`config.mk`:
```
export PLATFORM = ihp-sg13g2
export DESIGN_NAME = ddr3_app_ctrl_flat
export DESIGN_NICKNAME = d
export VERILOG_FILES = /design/src/rtl/ddr3_app_pkg.sv /design/src/rtl/ddr3_app_ctrl_if.sv /design/src/rtl/ddr3_resp_fifo.sv /design/src/rtl/ddr3_app_ctrl.sv /design/src/flat_wrapper.sv
export SDC_FILE = /design/constraint.sdc
export NUM_CORES = 2
export LEC_CHECK = 0
export BUFFER_PORTS_ARGS = -buffer_cell sg13g2_buf_2
export CAP_MARGIN = 20
export CORE_MARGIN = 20
export CORE_UTILIZATION = 35
export CTS_BUF_LIST = sg13g2_buf_8
export DETAILED_ROUTE_END_ITERATION = 10
export PLACE_DENSITY_LB_ADDON = 0.3
export SETUP_SLACK_MARGIN = 0.4
export SYNTH_ARGS = -nofsm -noshare
export SYNTH_HDL_FRONTEND = slang
export SYNTH_SLANG_ARGS = --single-unit
```
`constraint.sdc`:
```
create_clock -name ui_clk -period 2.6 [get_ports ui_clk]
set_input_delay 0 -clock ui_clk [delete_from_list [all_inputs] [get_ports ui_clk]]
set_output_delay 0 -clock ui_clk [all_outputs]
set_load 0.01 [all_outputs]
```
`src/rtl/ddr3_app_pkg.sv`:
```
// rtl/ddr3_app_pkg.sv - shared constants and FSM state type for the DDR3 app adapter
package ddr3_app_pkg;

  localparam logic [2:0] CMD_WRITE  = 3'b000;
  localparam logic [2:0] CMD_READ   = 3'b001;
  localparam int         LINE_W     = 512;
  localparam int         BEAT_W     = 256;
  localparam int         APP_ADDR_W = 27;

  typedef enum logic [1:0] {
    ST_IDLE,
    ST_WRITE,
    ST_READ
  } state_e;

endpackage

```
`src/rtl/ddr3_app_ctrl_if.sv`:
```
// rtl/ddr3_app_ctrl_if.sv - request/response and MIG app_* signal bundle
interface ddr3_app_ctrl_if
  import ddr3_app_pkg::*;
#(
  parameter int LINE_ADDR_W = 24
);

  logic                    init_calib_complete;
  logic                    req_valid;
  logic                    req_ready;
  logic                    req_write;
  logic [LINE_ADDR_W-1:0]  req_addr;
  logic [LINE_W-1:0]       req_data;
  logic [LINE_W/8-1:0]     req_be;
  logic                    resp_valid;
  logic                    resp_ready;
  logic [LINE_W-1:0]       resp_data;
  logic [APP_ADDR_W-1:0]   app_addr;
  logic [2:0]              app_cmd;
  logic                    app_en;
  logic                    app_rdy;
  logic [BEAT_W-1:0]       app_wdf_data;
  logic [BEAT_W/8-1:0]     app_wdf_mask;
  logic                    app_wdf_wren;
  logic                    app_wdf_end;
  logic                    app_wdf_rdy;
  logic [BEAT_W-1:0]       app_rd_data;
  logic                    app_rd_data_valid;
  logic                    app_rd_data_end;
  logic                    err_sticky;

  // master: requester plus memory side; slave: the adapter itself
  modport master (
    output init_calib_complete, req_valid, req_write, req_addr, req_data, req_be,
    output resp_ready, app_rdy, app_wdf_rdy, app_rd_data, app_rd_data_valid, app_rd_data_end,
    input  req_ready, resp_valid, resp_data, app_addr, app_cmd, app_en,
    input  app_wdf_data, app_wdf_mask, app_wdf_wren, app_wdf_end, err_sticky
  );

  modport slave (
    input  init_calib_complete, req_valid, req_write, req_addr, req_data, req_be,
    input  resp_ready, app_rdy, app_wdf_rdy, app_rd_data, app_rd_data_valid, app_rd_data_end,
    output req_ready, resp_valid, resp_data, app_addr, app_cmd, app_en,
    output app_wdf_data, app_wdf_mask, app_wdf_wren, app_wdf_end, err_sticky
  );

endinterface

```
`src/rtl/ddr3_resp_fifo.sv`:
```
// rtl/ddr3_resp_fifo.sv - synchronous read-line FIFO with registered occupancy count
module ddr3_resp_fifo #(
  parameter int DEPTH = 4,
  parameter int WIDTH = 512,
  localparam int AW   = $clog2(DEPTH),
  localparam int CW   = AW + 1
) (
  input  logic             clk_i,
  input  logic             rst_i,
  input  logic             push_i,
  input  logic [WIDTH-1:0] push_data_i,
  input  logic             pop_i,
  output logic [WIDTH-1:0] head_o,
  output logic             valid_o,
  output logic [CW-1:0]    count_o
);

  logic [WIDTH-1:0] mem_q [DEPTH];
  logic [AW-1:0]    wr_ptr_q;
  logic [AW-1:0]    rd_ptr_q;
  logic [CW-1:0]    count_q;
  logic             push_ok;
  logic             pop_ok;

  assign push_ok = push_i && (count_q != CW'(DEPTH));
  assign pop_ok  = pop_i && (count_q != '0);
  assign head_o  = mem_q[rd_ptr_q];
  assign valid_o = (count_q != '0);
  assign count_o = count_q;

  always_ff @(posedge clk_i) begin
    if (rst_i) begin
      wr_ptr_q <= '0;
      rd_ptr_q <= '0;
      count_q  <= '0;
    end else begin
      if (push_ok) wr_ptr_q <= wr_ptr_q + AW'(1);
      if (pop_ok)  rd_ptr_q <= rd_ptr_q + AW'(1);
      count_q <= count_q + CW'(push_ok) - CW'(pop_ok);
    end
  end

  always_ff @(posedge clk_i) begin
    if (push_ok) mem_q[wr_ptr_q] <= push_data_i;
  end

endmodule

```
`src/rtl/ddr3_app_ctrl.sv`:
```
// rtl/ddr3_app_ctrl.sv - 64B line request adapter onto the MIG DDR3 app_* interface
module ddr3_app_ctrl
  import ddr3_app_pkg::*;
#(
  parameter int RESP_DEPTH  = 4,
  parameter int LINE_ADDR_W = 24
) (
  input  logic            ui_clk,
  input  logic            ui_clk_sync_rst,
  ddr3_app_ctrl_if.slave  bus
);

  localparam int CW = $clog2(RESP_DEPTH) + 1;

  state_e                  state_q;
  logic                    cmd_done_q;
  logic                    data_done_q;
  logic                    beat_sel_q;
  logic [BEAT_W-1:0]       wr_hi_q;
  logic [BEAT_W/8-1:0]     be_hi_q;
  logic [APP_ADDR_W-1:0]   app_addr_q;
  logic [2:0]              app_cmd_q;
  logic                    app_en_q;
  logic [BEAT_W-1:0]       wdf_data_q;
  logic [BEAT_W/8-1:0]     wdf_mask_q;
  logic                    wdf_wren_q;
  logic                    wdf_end_q;
  logic [CW-1:0]           credits_q;
  logic [BEAT_W-1:0]       rd_lo_q;
  logic                    err_q;
  logic [CW-1:0]           fifo_count;

  logic req_ready;
  logic req_fire;
  logic resp_fire;
  logic cmd_fire;
  logic beat_fire;
  logic rd_inc;

  // Credits count reads in flight plus lines parked in the FIFO, so the
  // return path can never overrun it despite having no backpressure.
  assign req_ready = (state_q == ST_IDLE) && bus.init_calib_complete
                     && (credits_q < CW'(RESP_DEPTH));
  assign req_fire  = bus.req_valid && req_ready;
  assign resp_fire = bus.resp_valid && bus.resp_ready;
  assign cmd_fire  = app_en_q && bus.app_rdy;
  assign beat_fire = wdf_wren_q && bus.app_wdf_rdy;
  assign rd_inc    = req_fire && !bus.req_write;

  assign bus.req_ready    = req_ready;
  assign bus.app_addr     = app_addr_q;
  assign bus.app_cmd      = app_cmd_q;
  assign bus.app_en       = app_en_q;
  assign bus.app_wdf_data = wdf_data_q;
  assign bus.app_wdf_mask = wdf_mask_q;
  assign bus.app_wdf_wren = wdf_wren_q;
  assign bus.app_wdf_end  = wdf_end_q;
  assign bus.err_sticky   = err_q;

  always_ff @(posedge ui_clk) begin
    if (ui_clk_sync_rst) begin
      state_q     <= ST_IDLE;
      cmd_done_q  <= 1'b0;
      data_done_q <= 1'b0;
      beat_sel_q  <= 1'b0;
      wr_hi_q     <= '0;
      be_hi_q     <= '0;
      app_addr_q  <= '0;
      app_cmd_q   <= CMD_WRITE;
      app_en_q    <= 1'b0;
      wdf_data_q  <= '0;
      wdf_mask_q  <= '0;
      wdf_wren_q  <= 1'b0;
      wdf_end_q   <= 1'b0;
    end else begin
      case (state_q)
        ST_IDLE: begin
          if (req_fire) begin
            app_addr_q <= APP_ADDR_W'({bus.req_addr[LINE_ADDR_W-1:0], 3'b000});
            app_en_q   <= 1'b1;
            if (bus.req_write) begin
              state_q     <= ST_WRITE;
              app_cmd_q   <= CMD_WRITE;
              wdf_wren_q  <= 1'b1;
              wdf_end_q   <= 1'b0;
              wdf_data_q  <= bus.req_data[BEAT_W-1:0];
              wdf_mask_q  <= ~bus.req_be[BEAT_W/8-1:0];
              wr_hi_q     <= bus.req_data[LINE_W-1:BEAT_W];
              be_hi_q     <= bus.req_be[LINE_W/8-1:BEAT_W/8];
              cmd_done_q  <= 1'b0;
              data_done_q <= 1'b0;
              beat_sel_q  <= 1'b0;
            end else begin
              state_q   <= ST_READ;
              app_cmd_q <= CMD_READ;
            end
          end
        end
        ST_WRITE: begin
          if (cmd_fire) begin
            app_en_q   <= 1'b0;
            cmd_done_q <= 1'b1;
          end
          if (beat_fire) begin
            if (!beat_sel_q) begin
              beat_sel_q <= 1'b1;
              wdf_data_q <= wr_hi_q;
              wdf_mask_q <= ~be_hi_q;
              wdf_end_q  <= 1'b1;
            end else begin
              wdf_wren_q  <= 1'b0;
              wdf_end_q   <= 1'b0;
              data_done_q <= 1'b1;
            end
          end
          // Command and data channels finish independently; leave once both have.
          if ((cmd_done_q || cmd_fire) && (data_done_q || (beat_fire && beat_sel_q)))
            state_q <= ST_IDLE;
        end
        ST_READ: begin
          if (cmd_fire) begin
            app_en_q <= 1'b0;
            state_q  <= ST_IDLE;
          end
        end
        default: state_q <= ST_IDLE;
      endcase
    end
  end

  always_ff @(posedge ui_clk) begin
    if (ui_clk_sync_rst) begin
      rd_lo_q   <= '0;
      credits_q <= '0;
      err_q     <= 1'b0;
    end else begin
      if (bus.app_rd_data_valid && !bus.app_rd_data_end) rd_lo_q <= bus.app_rd_data;
      case ({rd_inc, resp_fire})
        2'b10:   credits_q <= credits_q + CW'(1);
        2'b01:   credits_q <= credits_q - CW'(1);
        default: credits_q <= credits_q;
      endcase
      if (bus.app_rd_data_valid && (credits_q == fifo_count)) err_q <= 1'b1;
    end
  end

  ddr3_resp_fifo #(
    .DEPTH (RESP_DEPTH),
    .WIDTH (LINE_W)
  ) u_resp_fifo (
    .clk_i       (ui_clk),
    .rst_i       (ui_clk_sync_rst),
    .push_i      (bus.app_rd_data_valid && bus.app_rd_data_end),
    .push_data_i ({bus.app_rd_data, rd_lo_q}),
    .pop_i       (resp_fire),
    .head_o      (bus.resp_data),
    .valid_o     (bus.resp_valid),
    .count_o     (fifo_count)
  );

endmodule
```
`src/flat_wrapper.sv`:
```
// flat-port wrapper written by rule: the top's interface ports become plain ports
module ddr3_app_ctrl_flat import ddr3_app_pkg::*;
#(
  parameter int RESP_DEPTH  = 4,
  parameter int LINE_ADDR_W = 24
)
  (ui_clk, ui_clk_sync_rst, bus_init_calib_complete, bus_req_valid, bus_req_write, bus_req_addr, bus_req_data, bus_req_be, bus_resp_ready, bus_app_rdy, bus_app_wdf_rdy, bus_app_rd_data, bus_app_rd_data_valid, bus_app_rd_data_end, bus_req_ready, bus_resp_valid, bus_resp_data, bus_app_addr, bus_app_cmd, bus_app_en, bus_app_wdf_data, bus_app_wdf_mask, bus_app_wdf_wren, bus_app_wdf_end, bus_err_sticky);
  ddr3_app_ctrl_if #(.LINE_ADDR_W(LINE_ADDR_W)) bus_i ();
  input  logic ui_clk;
  input  logic ui_clk_sync_rst;
  input wire logic [$bits(bus_i.init_calib_complete)-1:0] bus_init_calib_complete;
  input wire logic [$bits(bus_i.req_valid)-1:0] bus_req_valid;
  input wire logic [$bits(bus_i.req_write)-1:0] bus_req_write;
  input wire logic [$bits(bus_i.req_addr)-1:0] bus_req_addr;
  input wire logic [$bits(bus_i.req_data)-1:0] bus_req_data;
  input wire logic [$bits(bus_i.req_be)-1:0] bus_req_be;
  input wire logic [$bits(bus_i.resp_ready)-1:0] bus_resp_ready;
  input wire logic [$bits(bus_i.app_rdy)-1:0] bus_app_rdy;
  input wire logic [$bits(bus_i.app_wdf_rdy)-1:0] bus_app_wdf_rdy;
  input wire logic [$bits(bus_i.app_rd_data)-1:0] bus_app_rd_data;
  input wire logic [$bits(bus_i.app_rd_data_valid)-1:0] bus_app_rd_data_valid;
  input wire logic [$bits(bus_i.app_rd_data_end)-1:0] bus_app_rd_data_end;
  output wire logic [$bits(bus_i.req_ready)-1:0] bus_req_ready;
  output wire logic [$bits(bus_i.resp_valid)-1:0] bus_resp_valid;
  output wire logic [$bits(bus_i.resp_data)-1:0] bus_resp_data;
  output wire logic [$bits(bus_i.app_addr)-1:0] bus_app_addr;
  output wire logic [$bits(bus_i.app_cmd)-1:0] bus_app_cmd;
  output wire logic [$bits(bus_i.app_en)-1:0] bus_app_en;
  output wire logic [$bits(bus_i.app_wdf_data)-1:0] bus_app_wdf_data;
  output wire logic [$bits(bus_i.app_wdf_mask)-1:0] bus_app_wdf_mask;
  output wire logic [$bits(bus_i.app_wdf_wren)-1:0] bus_app_wdf_wren;
  output wire logic [$bits(bus_i.app_wdf_end)-1:0] bus_app_wdf_end;
  output wire logic [$bits(bus_i.err_sticky)-1:0] bus_err_sticky;
  assign bus_i.init_calib_complete = bus_init_calib_complete;
  assign bus_i.req_valid = bus_req_valid;
  assign bus_i.req_write = bus_req_write;
  assign bus_i.req_addr = bus_req_addr;
  assign bus_i.req_data = bus_req_data;
  assign bus_i.req_be = bus_req_be;
  assign bus_i.resp_ready = bus_resp_ready;
  assign bus_i.app_rdy = bus_app_rdy;
  assign bus_i.app_wdf_rdy = bus_app_wdf_rdy;
  assign bus_i.app_rd_data = bus_app_rd_data;
  assign bus_i.app_rd_data_valid = bus_app_rd_data_valid;
  assign bus_i.app_rd_data_end = bus_app_rd_data_end;
  assign bus_req_ready = bus_i.req_ready;
  assign bus_resp_valid = bus_i.resp_valid;
  assign bus_resp_data = bus_i.resp_data;
  assign bus_app_addr = bus_i.app_addr;
  assign bus_app_cmd = bus_i.app_cmd;
  assign bus_app_en = bus_i.app_en;
  assign bus_app_wdf_data = bus_i.app_wdf_data;
  assign bus_app_wdf_mask = bus_i.app_wdf_mask;
  assign bus_app_wdf_wren = bus_i.app_wdf_wren;
  assign bus_app_wdf_end = bus_i.app_wdf_end;
  assign bus_err_sticky = bus_i.err_sticky;
  ddr3_app_ctrl #(.RESP_DEPTH(RESP_DEPTH), .LINE_ADDR_W(LINE_ADDR_W)) u_core (.ui_clk(ui_clk), .ui_clk_sync_rst(ui_clk_sync_rst), .bus(bus_i));
endmodule
```
-- Word-level counts from Yosys, hierarchy flattened
Memories as Yosys holds them, arrays and structs flattened. A register that Yosys moved wholly into a read port is not among the register bits.
Index checks and enable logic that the tools add are counted.
- logic and storage cells: 117
- output and inout port bits: 836
- RAM bits: 2048
- memories kept: 1
- bits in registers: 878
- input port bits: 866
- bitwise logic cells: 2
- reduce and logical (&&, ||, !) cells: 32
- magnitude comparators: 1
- add/subtract/negate cells: 6
- muxes and demuxes: 41
- equal/unequal tests: 15
- memories (memory ; words ; width ; rd ports ; clocked after Yosys merged registers in ; wr ports ; line ; source):
    u_core.u_resp_fifo.mem_q ; 4 ; 512 ; 1 ; 1 ; 1 ; ddr3_resp_fifo.sv:18 ; logic [WIDTH-1:0] mem_q [DEPTH];
- operator list (kind ; number):
    $mux W256 ; 4
    $pmux W256 S2 ; 1
    $mux W32 ; 4
    $not A32 Y32 ; 2
    $pmux W32 S2 ; 1
    $mux W1 ; 17
    $logic_and A1 B1 Y1 ; 14
    $ne A2 B1 Y1 const B ; 7
    $mux W2 ; 6
    $pmux W1 S2 ; 6
    $reduce_and A5 Y1 ; 2
    $reduce_and A3 Y1 ; 3
    $reduce_and A4 Y1 ; 2
    $pmux W2 S3 ; 1
    $pmux W3 S2 ; 1
    $reduce_bool A2 Y1 ; 3
    $add A2 B1 Y2 const B ; 2
    $eq A2 B1 Y1 const B ; 2
    $eq A2 B2 Y1 const B ; 2
    $ne A2 B2 Y1 const B ; 2
    $add A3 B1 Y3 ; 1
    $add A3 B1 Y3 const B ; 1
    $eq A3 B3 Y1 ; 1
    $lt A3 B3 Y1 const B ; 1
    9 further kinds ; 11

-- Depth between registers and ports, before layout
- depth in word-level cells: 7
- depth in mapped cells: 11
- depth with buffers taken out: 5

-- Hierarchy
Synthesis repeated with hierarchy kept, for this count alone.
- cells, all modules: 9453
- area, all modules: 242817.4 µm²
- modules (own cells, without submodules) (module ; times used ; cells an instance ; area each (µm²) ; sequential area each (µm²)):
    ddr3_resp_fifo ; 1 ; 5030 ; 167463.7 ; 100770.0
    ddr3_app_ctrl ; 1 ; 4423 ; 75353.8 ; 42571.3

-- Worst setup path before layout
No wires, ideal clock.
- kind: flip-flop to flip-flop
- start point: register u_core.state_q[0]
- end point: register u_core.wdf_mask_q[10], in the netlist u_core.bus.app_wdf_mask[10]
- path buffers: 7
- path slack: 1399 ps
- stages on the path, launching flop included: 12
- arrival time: 1072 ps
- cells stage by stage: dfrbpq_1 -> buf_8 -> nor2b_2 -> buf_8 -> nand3b_1 -> buf_4 -> and2_1 -> buf_4 -> buf_8 -> buf_8 -> buf_8 -> o21ai_1
- word-level cells in the longest chain between the ends: 6
- elaborated cells on any way between the ends: 12
- those cells by class: eq/ne: 5; mux: 1; reduce/logical: 6
- ends and longest elaborated chain (item ; line ; source):
    start: declaration ; ddr3_app_ctrl.sv:15 ; state_e state_q;
    start signal: assignment ; ddr3_app_ctrl.sv:62 ; state_q <= ST_IDLE;
    start signal: assignment ; ddr3_app_ctrl.sv:82 ; state_q <= ST_WRITE;
    start signal: assignment ; ddr3_app_ctrl.sv:94 ; state_q <= ST_READ;
    $logic_not A2 Y1 ; ddr3_app_ctrl.sv:42, ddr3_app_ctrl.sv:76 ;
    $logic_and A1 B1 Y1 ; ddr3_app_ctrl.sv:42 ; assign req_ready = (state_q == ST_IDLE) && bus.init_calib_complete
    $logic_and A1 B1 Y1 ; ddr3_app_ctrl.sv:43 ; && (credits_q < CW'(RESP_DEPTH));
    $logic_and A1 B1 Y1 ; ddr3_app_ctrl.sv:44 ; assign req_fire = bus.req_valid && req_ready;
    $ne A2 B1 Y1 (no line) ; -- ;
    $reduce_and A5 Y1 (no line) ; -- ;
    end signal: assignment ; ddr3_app_ctrl.sv:87 ; wdf_mask_q <= ~bus.req_be[BEAT_W/8-1:0];
    end signal: assignment ; ddr3_app_ctrl.sv:108 ; wdf_mask_q <= ~be_hi_q;
    end: declaration ; ddr3_app_ctrl.sv:25 ; logic [BEAT_W/8-1:0] wdf_mask_q;
Several ways; a longest one is shown, not always the timed one.
A chain may end at the register's enable or synchronous reset.

-- Worst setup path after layout
- start point: register u_core.credits_q[2]
- end point: register u_core.wr_hi_q[223]
- word-level cells in the longest chain between the ends: 4
- ends and longest elaborated chain (item ; line ; source):
    start: declaration ; ddr3_app_ctrl.sv:28 ; logic [CW-1:0] credits_q;
    start signal: assignment ; ddr3_app_ctrl.sv:139 ; 2'b10: credits_q <= credits_q + CW'(1);
    start signal: assignment ; ddr3_app_ctrl.sv:140 ; 2'b01: credits_q <= credits_q - CW'(1);
    start signal: assignment ; ddr3_app_ctrl.sv:141 ; default: credits_q <= credits_q;
    $lt A3 B3 Y1 ; ddr3_app_ctrl.sv:43 ;
    $logic_and A1 B1 Y1 ; ddr3_app_ctrl.sv:43 ;
    $logic_and A1 B1 Y1 ; ddr3_app_ctrl.sv:44 ;
    $reduce_and A3 Y1 (no line) ; -- ;
    end signal: assignment ; ddr3_app_ctrl.sv:88 ; wr_hi_q <= bus.req_data[LINE_W-1:BEAT_W];
    end: declaration ; ddr3_app_ctrl.sv:19 ; logic [BEAT_W-1:0] wr_hi_q;
No other way between the ends.

==> impl_metrics.tcl <==
set metrics [dict create \
    vias_per_cell 5.79 \
    min_from "bus_app_rd_data_valid" \
    antenna_left 0 \
    drv_cap 0 \
    seq_area_frac_synth 0.586 \
    antenna_found_initial 42 \
    layout_min_cycle_time_ns 2.10 \
    rows 220 \
    ys_warn_count 1 \
    area_delta_synth_final_pct 29.3 \
    required_ns 3.09 \
    post_synth_num_cell_types 37 \
    dp_cells 14400 \
    grt_pass1_vias 103000 \
    violations "max-fanout violations" \
    timing.final.ws_setup_ns 0.500 \
    clk_latency_ns 0.62 \
    syn_area_mm2 0.245 \
    finalNetCount 17500 \
    drtIter0Drc 5559 \
    drive_gt1_frac 0.148 \
    clk_pin_slew_ns 0.03 \
    clock-sinks 2926 \
    r2r_start "u_core.credits_q[2]" \
    dpl_worst_slack_ns 0.459 \
    io_pins 1702 \
    die_area_mm2 0.768 \
    critical_path_arrival_ns 2.59 \
    rrSetupSlack_ns 0.50 \
    nWellTaps 0 \
    tightest_slew_ns 0.578 \
    power_density_mw_per_mm2 334 \
    drv_slew 0 \
    core-area_mm2 0.695 \
    fin_crit_sh 0.808 \
    drv_fanout 4 \
    firstDrtPassIters 5 \
    peakVddDrop_mv 13.7 \
    wl_per_cell_um 39.6 \
    start_util 0.352 \
    relSlewSlack 0.770 \
    end_kind "register" \
    rsz0062_at_grt "yes" \
    dp_hpwl_mm 503 \
    status "complete, but fails checks" \
    grt_max_degree 17 \
    hold_path_class "input port to register" \
    cts_buffer_depth 4 \
    num_vias 96600 \
    htreeDepth 6 \
    path_max_fanout 8 \
    setup_viol 0 \
    postSynthCellCount 9801 \
    fp.dieH_um 876 \
    route.detailed.drc 0 \
    critPathLaunch "u_core.credits_q[2]" \
    place.port_buffers 1696 \
    grt.total_usage 0.106 \
    numCtsBuffers 438 \
    cts_tree "done" \
    setup.worst_path.start_class "register" \
    synth.avg_cell_area_um2 25.0 \
    final_area_mm2 0.316 \
    setup_tns_ns 0 \
    grt_pass1_wl_mm 917 \
    grt_overflow 0 \
    die_w_um 876 \
    placed_area_mm2 0.275 \
    critPathKind "register to register" \
    root_buffer "buf_8" \
    clock_skew_ns 0.0376 \
    synth-seq-cells 2926 \
    ys.flop_type "dfrbpq_1" \
    final-instance-count-excl-fill 16700 \
    wirelength_mm 662 \
    p_leak_uw 26.0 \
    fmax_ghz 0.476 \
    hold_violations 0 \
    place.gp.congestion 0.600 \
]
[path summary, 6_finish.rpt]
| check | endpoint | depth (start not counted) |
|---|---|---|
| min reg2reg | u_core.bus.app_wdf_data[152] | 2 |
| max | u_core.wr_hi_q[223] | 11 |
| max reg2reg | u_core.wr_hi_q[223] | 11 |
| min | u_core.bus.err_sticky | 4 |
[state kept, by name (all words and copies together) (netlist names), 2 cells and up, named ones only]
name,count
u_core.bus.app_addr,24
u_core.u_resp_fifo.rd_ptr_q,2
u_core.credits_q,3
u_core.state_q,2
u_core.rd_lo_q,256
u_core.u_resp_fifo.mem_q,2048
u_core.bus.app_wdf_mask,32
u_core.wr_hi_q,256
u_core.bus.app_wdf_data,256
u_core.u_resp_fifo.wr_ptr_q,2
u_core.u_resp_fifo.count_o,3
u_core.be_hi_q,32
[area by class of cell]
cell class              count  area, um^2
fillers                 38600      379000
flip-flops and latches   2926      143000
multi-input cells        5553       84100
repair buffers           4800       56700
tie cells                2931       21300
clock buffers             456       10800
diodes                     14        76.2
clock inverters             9        67.1
inverters                  11        61.7
[critical path, stage by stage, from the launching register on]
cell,delay [ns]
dfrbpq_1,0.23
nor2_2,0.07
nand4_1,0.08
buf_4,0.16
buf_4,0.17
buf_2,0.15
buf_1,0.19
buf_2,0.18
buf_2,0.15
nand2_1,0.10
a21oi_1,0.11
dlygate4sd3_1,0.40
[metrics by stage]
stage           util  hold slack, ns  total power [uW]
4_1_cts        0.455         0.00159            106000
5_1_grt        0.455         0.00771            109000
6_report       0.455           0.152            106000
2_1_floorplan      -           0.106             75500
3_5_place_dp   0.396           0.174             79600
3_3_place_gp   0.395           0.170             79500
[placed cells by master, fill, tap and decap left out, types with 5 or more instances in the layout]
master,instances
buf_16,6
nor2b_1,5
tiehi,2926
buf_2,1847
mux4_1,512
antennanp,14
nor2_1,16
tielo,5
a21oi_1,582
nand3_1,39
dlygate4sd3_1,1843
buf_4,81
nand2_1,1462
o21ai_1,297
mux2_1,2306
nor3_1,6
dfrbpq_1,2925
buf_8,517
buf_1,962
inv_1,15
nand4_1,292
xnor2_1,5
[cells in the mapped netlist, types with 5 or more instances]
master / n / share of area
dfrbpq_1: 2926 / 0.59
mux2_1: 2306 / 0.17
nand2_1: 1462 / 0.043
buf_1: 739 / 0.022
a21oi_1: 582 / 0.022
mux4_1: 512 / 0.080
o21ai_1: 297 / 0.011
nand4_1: 292 / 0.013
buf_2: 185 / 0.0069
buf_8: 178 / 0.017
buf_4: 112 / 0.0066
buf_16: 95 / 0.018
nand3_1: 39 / 0.0014
nor2_1: 16 / 0.00047
inv_1: 10 / 0.00022
nor3_1: 6 / 0.00022
nor2b_1: 5 / 0.00019
xnor2_1: 5 / 0.00030
[report_power, final]
part           total (uW)  internal (uW)  switching, uW
logic               11900           6730           5170
clock network       24800          12900          11900
registers           69000          67200           1810
total              106000          86800          18800
[kinds of logic (layout without fill, tap and decap cells)]
family	Yosys count	count (layout)	synth area share
multiplexers	2818	2818	0.251
XOR/XNOR	7	7	0.000415
AND/OR/NAND/NOR	1842	1842	0.0597
AO/OA/AOI/OAI	886	886	0.0329
flip-flops	2926	2926	0.586
other	2	2945	0.0000593
buffers and inverters	1320	5276	0.0704
[what timing repair did]
item                                    4_1_cts  5_1_grt
pin swaps                                     0        2
hold buffers                               1843        0
setup buffers                                 3        3
endpoints found under the hold margin      1908        0
endpoints found under the setup margin      331      326
resized for setup                            52       65
[layer usage]
layer / wire length [um] / part of all wire / GRT usage
Metal2: 313000 / 0.47 / 0.233
Metal3: 310000 / 0.47 / 0.182
Metal4: 37700 / 0.057 / 0.0119
Metal5: 1270 / 0.0019 / 0.000370
Power figures use the tool's default switching activity.
